[config.mk]
export PLATFORM = ihp-sg13g2
export DESIGN_NAME = alu_19bit
export DESIGN_NICKNAME = d
export VERILOG_FILES = /design/src/rtl/alu19_pkg.sv /design/src/rtl/alu19_sdiv.sv /design/src/rtl/alu_19bit.sv
export SDC_FILE = /design/constraint.sdc
export NUM_CORES = 2
export LEC_CHECK = 0
export ABC_AREA = 1
export BUFFER_PORTS_ARGS = -buffer_cell sg13g2_buf_2
export CAP_MARGIN = 40
export CORE_ASPECT_RATIO = 0.75
export CORE_UTILIZATION = 40
export DETAILED_ROUTE_END_ITERATION = 10
export GPL_TIMING_DRIVEN = 0
export PLACE_DENSITY = 0.66
export SYNTH_ARGS = -nofsm -noshare
export SYNTH_HDL_FRONTEND = slang
export SYNTH_SLANG_ARGS = --single-unit
[constraint.sdc]
create_clock -name clk -period 48.9 [get_ports clk]
set_input_delay 4.89 -clock clk [delete_from_list [all_inputs] [get_ports clk]]
set_output_delay 4.89 -clock clk [all_outputs]
set_load 0.1 [all_outputs]
[src/rtl/alu19_pkg.sv]
// Shared constants, op encoding and bit-manipulation helpers for the 19-bit ALU.
`timescale 1ns/1ps
package alu19_pkg;

    localparam int          W       = 19;
    localparam logic [18:0] SMAX    = 19'h3FFFF;
    localparam logic [18:0] SMIN    = 19'h40000;
    localparam logic [18:0] ENC_KEY = 19'h0C6FE;
    localparam int          ENC_ROT = 3;

    // Decoded operation, listed in select-priority order (ADD highest).
    typedef enum logic [3:0] {
        OP_NONE,
        OP_ADD,
        OP_SUB,
        OP_MUL,
        OP_DIV,
        OP_AND,
        OP_OR,
        OP_XOR,
        OP_NOT,
        OP_INC,
        OP_DEC,
        OP_FFT,
        OP_ENC,
        OP_DNC,
        OP_TNF
    } op_e;

    function automatic logic [W-1:0] bit_reverse(input logic [W-1:0] x);
        logic [W-1:0] r;
        for (int i = 0; i < W; i++) begin
            r[i] = x[W-1-i];
        end
        return r;
    endfunction

    function automatic logic [W-1:0] rotl(input logic [W-1:0] x);
        return (x << ENC_ROT) | (x >> (W - ENC_ROT));
    endfunction

    function automatic logic [W-1:0] rotr(input logic [W-1:0] x);
        return (x >> ENC_ROT) | (x << (W - ENC_ROT));
    endfunction

endpackage

[src/rtl/alu19_sdiv.sv]
// Combinational signed divider: quotient truncated toward zero, with
// divide-by-zero and the single signed-overflow case flagged.
`timescale 1ns/1ps
module alu19_sdiv
    import alu19_pkg::*;
(
    input  logic [W-1:0] dividend,
    input  logic [W-1:0] divisor,
    output logic [W-1:0] quotient,
    output logic         ovf
);

    logic [W-1:0] abs_a;
    logic [W-1:0] abs_b;
    logic [W-1:0] safe_b;
    logic [W-1:0] q_mag;
    logic         q_neg;
    logic         div_zero;

    // Magnitudes fit unsigned in W bits, including 2^18 for the most negative value.
    assign abs_a    = dividend[W-1] ? (~dividend + 1'b1) : dividend;
    assign abs_b    = divisor[W-1]  ? (~divisor + 1'b1)  : divisor;
    assign div_zero = (divisor == '0);
    assign safe_b   = div_zero ? {{(W-1){1'b0}}, 1'b1} : abs_b;
    assign q_mag    = abs_a / safe_b;
    assign q_neg    = dividend[W-1] ^ divisor[W-1];

    // Pick the error results first, otherwise apply the sign to the magnitude quotient.
    always_comb begin
        quotient = q_neg ? (~q_mag + 1'b1) : q_mag;
        ovf      = 1'b0;
        if (div_zero) begin
            quotient = 19'h7FFFF;
            ovf      = 1'b1;
        end else if (dividend == SMIN && divisor == 19'h7FFFF) begin
            quotient = SMIN;
            ovf      = 1'b1;
        end
    end

endmodule

[src/rtl/alu_19bit.sv]
// 19-bit two's-complement ALU: priority strobe decoder, result mux and
// a one-cycle output register for the result and overflow flag.
`timescale 1ns/1ps
module alu_19bit
    import alu19_pkg::*;
(
    input  logic          clk,
    input  logic          rst_n,
    input  logic [W-1:0]  AC,
    input  logic [W-1:0]  DR,
    input  logic          ADD,
    input  logic          SUB,
    input  logic          MUL,
    input  logic          DIV,
    input  logic          AND,
    input  logic          OR,
    input  logic          XOR,
    input  logic          NOT,
    input  logic          INC,
    input  logic          DEC,
    input  logic          FFT,
    input  logic          ENC,
    input  logic          DNC,
    input  logic          TNF,
    output logic [W-1:0]  ALU_OP,
    output logic          OVF_FLAG
);

    op_e                   op_sel;
    logic [W-1:0]          sum;
    logic [W-1:0]          diff;
    logic signed [2*W-1:0] prod;
    logic [W-1:0]          div_q;
    logic                  div_ovf;
    logic                  mul_ovf;
    logic [W-1:0]          next_op;
    logic                  next_ovf;

    assign sum     = AC + DR;
    assign diff    = AC - DR;
    assign prod    = $signed(AC) * $signed(DR);
    assign mul_ovf = (prod != {{W{prod[W-1]}}, prod[W-1:0]});

    alu19_sdiv u_sdiv (
        .dividend (AC),
        .divisor  (DR),
        .quotient (div_q),
        .ovf      (div_ovf)
    );

    // Fixed-priority decode of the strobes into a single operation.
    always_comb begin
        op_sel = OP_NONE;
        if      (ADD) op_sel = OP_ADD;
        else if (SUB) op_sel = OP_SUB;
        else if (MUL) op_sel = OP_MUL;
        else if (DIV) op_sel = OP_DIV;
        else if (AND) op_sel = OP_AND;
        else if (OR)  op_sel = OP_OR;
        else if (XOR) op_sel = OP_XOR;
        else if (NOT) op_sel = OP_NOT;
        else if (INC) op_sel = OP_INC;
        else if (DEC) op_sel = OP_DEC;
        else if (FFT) op_sel = OP_FFT;
        else if (ENC) op_sel = OP_ENC;
        else if (DNC) op_sel = OP_DNC;
        else if (TNF) op_sel = OP_TNF;
    end

    // Select the result and overflow for the decoded operation; idle loads zero.
    always_comb begin
        next_op  = '0;
        next_ovf = 1'b0;
        case (op_sel)
            OP_ADD: begin
                next_op  = sum;
                next_ovf = (AC[W-1] == DR[W-1]) && (sum[W-1] != AC[W-1]);
            end
            OP_SUB: begin
                next_op  = diff;
                next_ovf = (AC[W-1] != DR[W-1]) && (diff[W-1] != AC[W-1]);
            end
            OP_MUL: begin
                next_op  = prod[W-1:0];
                next_ovf = mul_ovf;
            end
            OP_DIV: begin
                next_op  = div_q;
                next_ovf = div_ovf;
            end
            OP_AND: next_op = AC & DR;
            OP_OR:  next_op = AC | DR;
            OP_XOR: next_op = AC ^ DR;
            OP_NOT: next_op = ~AC;
            OP_INC: begin
                next_op  = AC + 1'b1;
                next_ovf = (AC == SMAX);
            end
            OP_DEC: begin
                next_op  = AC - 1'b1;
                next_ovf = (AC == SMIN);
            end
            OP_FFT: next_op = bit_reverse(AC);
            OP_ENC: next_op = rotl(AC) ^ ENC_KEY;
            OP_DNC: next_op = rotr(AC ^ ENC_KEY);
            OP_TNF: begin
                next_op  = ~AC + 1'b1;
                next_ovf = (AC == SMIN);
            end
            default: begin
                next_op  = '0;
                next_ovf = 1'b0;
            end
        endcase
    end

    // Output register; reset clears it immediately.
    always_ff @(posedge clk or negedge rst_n) begin
        if (!rst_n) begin
            ALU_OP   <= '0;
            OVF_FLAG <= 1'b0;
        end else begin
            ALU_OP   <= next_op;
            OVF_FLAG <= next_ovf;
        end
    end

endmodule

# [After elaboration in Yosys (flattened, before gate mapping)]
# Index checks and enable logic that the tools add are counted.
[word_totals] ram_bits=0 out_inout_bits=20 n_memories=0 latch_bits=0 rom_bits=0 ff_bits=20 word_cells=73 in_bits=54
[classes] reduce_logical=5 bitwise=11 div=1 magnitude_cmp=0 shift=0 add_sub_neg=7 n_eq_ne=22 n_mul=1 muxes=24
[op_table] op="19-bit one-hot mux with 14 select lines" n=1
[op_table] op="19-bit 2-to-1 mux" n=6
[op_table] op="19-bit by 1-bit adder with 19-bit output (second input constant)" n=4
[op_table] op="19-bit inverter" n=3
[op_table] op="4-bit 2-to-1 mux" n=14
[op_table] op="19-bit == test (second input constant)" n=2
[op_table] op="19-bit by 19-bit multiplier with 38-bit output" n=1
[op_table] op="4-bit == test (second input constant)" n=7
[op_table] op="11-bit inverter" n=2
[op_table] op="19-bit adder" n=1
[op_table] op="19-bit AND" n=1
[op_table] op="19-bit by 19-bit divider with 19-bit output" n=1
[op_table] op="19-bit by 18-bit == test with 1-bit output (second input constant)" n=1
[op_table] op="19-bit logical NOT" n=1
[op_table] op="19-bit inequality test" n=1
[op_table] op="16-bit by 19-bit OR with 19-bit output" n=1
[op_table] op="19-bit OR" n=1
[op_table] op="19-bit by 3-bit OR with 19-bit output" n=1
[op_table] op="19-bit by 1-bit subtractor with 19-bit output (second input constant)" n=1
[op_table] op="19-bit subtractor" n=1
[op_table] op="19-bit XOR" n=1
[op_table] op="4-bit by 3-bit == test with 1-bit output (second input constant)" n=4
[op_table] op="4-bit by 2-bit == test with 1-bit output (second input constant)" n=2
[op_table] op="1-bit one-hot mux with 6 select lines" n=1
[op_table] op="7 further kinds" n=12

# [Longest topological paths before layout]
[depth] word_depth=17 ltp_mapped=291 depth_no_buf=273

# [Hierarchy]
# A second synthesis with hierarchy kept.
[unflattened] hier_cells=5557 area_unflattened_um2=53636.0
[modules_own_cells] module="alu_19bit" area_per_inst_um2=36494.1 cells_each=3692 seq_area_each_um2=979.8 n_inst=1
[modules_own_cells] module="alu19_sdiv" area_per_inst_um2=17141.8 cells_each=1865 seq_area_each_um2=0.0 n_inst=1

# [Least setup slack after synthesis]
# Ideal clock, no wire load.
[synth_timing] path_kind="input to register" start="input port DR[1]" end="register ALU_OP[17]" n_path_buf=31 path_slack_ps=25480 arrival_time_ps=23298 cell_stages=274 setup_ps=122 t_required_ps=48778 path_cell_list="buf_8 nor2_2 nand3_1 buf_4 nor3_2 nand4_1 buf_4 nand2_2 nand3_1 xnor2_1 buf_8 nor3_2 nand4_1 buf_4 nor3_2 buf_8 nand2_2 nand3_1 [... 238 more ...] nand2_1 nand2_2 nand2_2 nand2_2 nand2_2 nand3_1 nor3_2 nand4_1 buf_4 nor3_2 buf_8 nand4_1 nand2_1 nand2_2 nand2_2 nand2_2 nand2_2 nand2_2"
[synth_between] elab_chain_cells=11 word_cells_on_any_way=17 cone_classes="add/sub: 4; mul: 1; div: 1; eq/ne: 1; mux: 6; bitwise: 2; reduce/logical: 2"
[synth_rtl] element="from (decl)" line="alu_19bit.sv:10" source="input logic [W-1:0] DR,"
[synth_rtl] element="19-bit inverter" line="alu19_sdiv.sv:22" source="assign abs_b = divisor[W-1] ? (~divisor + 1'b1) : divisor;"
[synth_rtl] element="19-bit by 1-bit adder with 19-bit output" line="alu19_sdiv.sv:22"
[synth_rtl] element="19-bit 2-to-1 mux" line="alu19_sdiv.sv:22"
[synth_rtl] element="19-bit 2-to-1 mux" line="alu19_sdiv.sv:24" source="assign safe_b = div_zero ? {{(W-1){1'b0}}, 1'b1} : abs_b;"
[synth_rtl] element="19-bit by 19-bit divider with 19-bit output" line="alu19_sdiv.sv:25" source="assign q_mag = abs_a / safe_b;"
[synth_rtl] element="19-bit inverter" line="alu19_sdiv.sv:30" source="quotient = q_neg ? (~q_mag + 1'b1) : q_mag;"
[synth_rtl] element="19-bit by 1-bit adder with 19-bit output" line="alu19_sdiv.sv:30"
[synth_rtl] element="19-bit 2-to-1 mux" line="alu19_sdiv.sv:30"
[synth_rtl] element="19-bit 2-to-1 mux" line="alu19_sdiv.sv:35" source="end else if (dividend == SMIN && divisor == 19'h7FFFF) begin"
[synth_rtl] element="19-bit 2-to-1 mux" line="alu19_sdiv.sv:32" source="if (div_zero) begin"
[synth_rtl] element="19-bit one-hot mux with 14 select lines *" line="alu_19bit.sv:74" source="case (op_sel)"
[synth_rtl] element="named net next_op[17]" line="alu_19bit.sv:36" source="logic [W-1:0] next_op;"
[synth_rtl] element="to (signal assigned)" line="alu_19bit.sv:123" source="ALU_OP <= next_op;"
[synth_rtl] element="to (decl)" line="alu_19bit.sv:25" source="output logic [W-1:0] ALU_OP,"
# Mark *: on every way through the listed nets, which the timed path passes. The rest lies on a longest branch.

# [Worst setup path in the final report]
[layout_timing] start="input port DR[3]" end="register ALU_OP[16]"
# Same word-level chain as after synthesis.

==> reports/qor.txt <==
Setup repair bufs after CTS - 0
Die ar. - 159,000 um2
Final nets - 5,582
Post-route clock period utilization - 64.3%
Status - completed
PwrDens - 29.9 nW/um2
Area of the core - 130,000 um2
Resize count post-CTS - 0
Largest net degree at the start of global routing - 9
Total CTS buffers - 5
N_diodes - 0
CP Data Arrival Time - 31.48 ns
Worst vdd ir - 1800 uV
RSZ-0062 raised after global routing - false
Fill cell count - 8,751
Max-slew headroom - 79.5%
Tap cells - 0
Fin util - 42.2%
Num rows - 82
H-tree Lvls - 2
Final TNS setup - 0 ns
Most common cell after layout, fill and taps aside - nand2_1
Hold WC Path Type - input pin to flop
PortBufs - 35
CP max-delay cell - buf_1
YS warnings - 1
Setup Viol. Count Final - 0
Mapped Cells - 5,286
CP required - 48.92 ns
Post-synthesis sequential area ratio - 1.86%
Startpoint types - input pin
Residual DRC count - 0
Max-fanout violation count - 0
Least-Margin Pin Slew - 0.515 ns
WL final - 157 mm
Maxcap violations - 0
Predominant post-synthesis flop cell - dfrbpq_1
Initial DRC Count - 2,435
First-pass GRT wire length - 231 mm
Pre-antenna DRT Iters - 5
ANT nets after route - 0
GR Util All Layers - 12.4%
Synth Net Count - 5,340
WL Metal3 - 77.6 mm
Chip Height - 350 um
Mapped Area - 52,800 um2
GP Congestion - 0.599
WL Metal4 - 12.5 mm
Final Hold Fails - 0
Slew Viols, Final - 0
Slowest stage delay, CP - 0.27 ns
Area grow syn2layout - 3.78%
Metal2 Routed Length - 61.7 mm
Via count - 34,500
Leak - 4.90 uW
Max Clk Rate - 31.8 MHz
Root Driver - buf_16
Pwr Total - 1640 uW
Synth cell types - 42
Hold Path Depth - 5
Layout cell share with drive strength beyond 1 - 9.59%
Ports - 74
Most frequent cells in the layout - nand2_1 (914), nor2_1 (642), inv_1 (539)
Hold_buf cts - 0
Placed instance area - 54,600 um2
Initial Util - 40.6%
Cell mode on critical path - nand2_2
Global route total overflow - 0
Setup crit end kind - flop
Number of global-route vias before repair - 33,900
Mapped Avg Cell Area - 9.99 um2
CTS tree - done
CTS sink cnt - 20
Antenna violations before repair - 1
Routed WL per cell - 28.3 um
Die width - 455 um
Critical Path Fanout Max - 8
Setup Crit Path Kind - input pin to flop
Yosys reg bits - 20
Fin area - 54,800 um2
Hpwl dp - 136 mm
Clk slew on worst S/H paths - 0.03 ns
CTS max path bufs - 2
Vias per std cell - 6.25
Min cycle time layout - 31.46 ns
-- layout make-up --
class / instances / area (um2) / area share, %
plain buffers: 277 / 4700 / 8.58
clock buffers: 5 / 227 / 0.414
inverters: 612 / 3710 / 6.77
multi-input cells: 4377 / 43400 / 79.2
flip-flops and latches: 20 / 980 / 1.79
repair buffers: 235 / 1770 / 3.23
-- critical path: cells and delay by family --
family          cells  cell delay [ns]
compound gates     18             2.62
xor+xnor            1             0.14
buf+inv            70             8.13
mux                 1             0.15
simple gates      193            15.47
-- stage by stage --
stage | worst slack (ns) | hold slack [ns] | cells
floorplan | 25.48 | 4.99 | 5286
global placement | 22.42 | 5.23 | 5321
detailed placement | 17.52 | 5.23 | 5521
CTS | 17.58 | 5.19 | 5526
global route | 14.74 | 5.22 | 5526
finish | 17.44 | 5.22 | 5526
-- logic make-up (layout without fill, tap and decap cells) --
logic type | count (synthesis) | after routing | synth area share [%]
AO/OA/AOI/OAI | 929 | 929 | 17.5
XOR/XNOR | 902 | 902 | 24.8
buffers and inverters | 889 | 1129 | 15.9
flip-flops | 20 | 20 | 1.86
multiplexers | 2 | 2 | 0.0722
AND/OR/NAND/NOR | 2544 | 2544 | 39.8
-- synthesized netlist by cell type, types with 27 or more instances --
| library cell | count | area, um2 |
|---|---|---|
| nand2_1 | 914 | 6630 |
| nor2_1 | 642 | 4660 |
| inv_1 | 539 | 2930 |
| xnor2_1 | 487 | 7070 |
| xor2_1 | 415 | 6020 |
| a21oi_1 | 343 | 3110 |
| o21ai_1 | 329 | 2980 |
| nand3_1 | 199 | 1810 |
| nand2_2 | 195 | 2120 |
| nor2b_1 | 149 | 1350 |
| buf_1 | 136 | 987 |
| nand2b_1 | 136 | 1230 |
| a21o_1 | 105 | 1330 |
| a22oi_1 | 102 | 1110 |
| and2_1 | 93 | 844 |
| buf_8 | 63 | 1490 |
| nor3_1 | 62 | 562 |
| nand4_1 | 56 | 610 |
| inv_2 | 39 | 283 |
| buf_16 | 37 | 1680 |
| buf_4 | 33 | 479 |
| nor2_2 | 30 | 327 |
| a221oi_1 | 27 | 392 |
-- path summary, 6_finish.rpt --
path                       start                    to
max                        DR[3]  ALU_OP[16]$_DFF_PN0_
min                        AC[0]   ALU_OP[1]$_DFF_PN0_
max in group asynchronous  rst_n  ALU_OP[14]$_DFF_PN0_
min in group asynchronous  rst_n    OVF_FLAG$_DFF_PN0_
-- report_power, final --
| group | internal [uW] | switching, uW |
|---|---|---|
| combinational | 660 | 920 |
| sequential | 30.1 | 2.53 |
| clock | 14.9 | 7.27 |
-- sequential cells by signal, summed over array words and instances (netlist names) --
register,cells
OVF_FLAG,1
ALU_OP,19
-- per-layer routing --
metal / global-route usage (%) / share of wire, % / vias up
Metal1: - / - / 17100
Metal2: 24.5 / 39 / 15500
Metal3: 22.9 / 50 / 1607
Metal4: 1.10 / 8.0 / 281
Metal5: 0.856 / 3.0 / -
No activity file was read; power rests on OpenSTA's default activity.
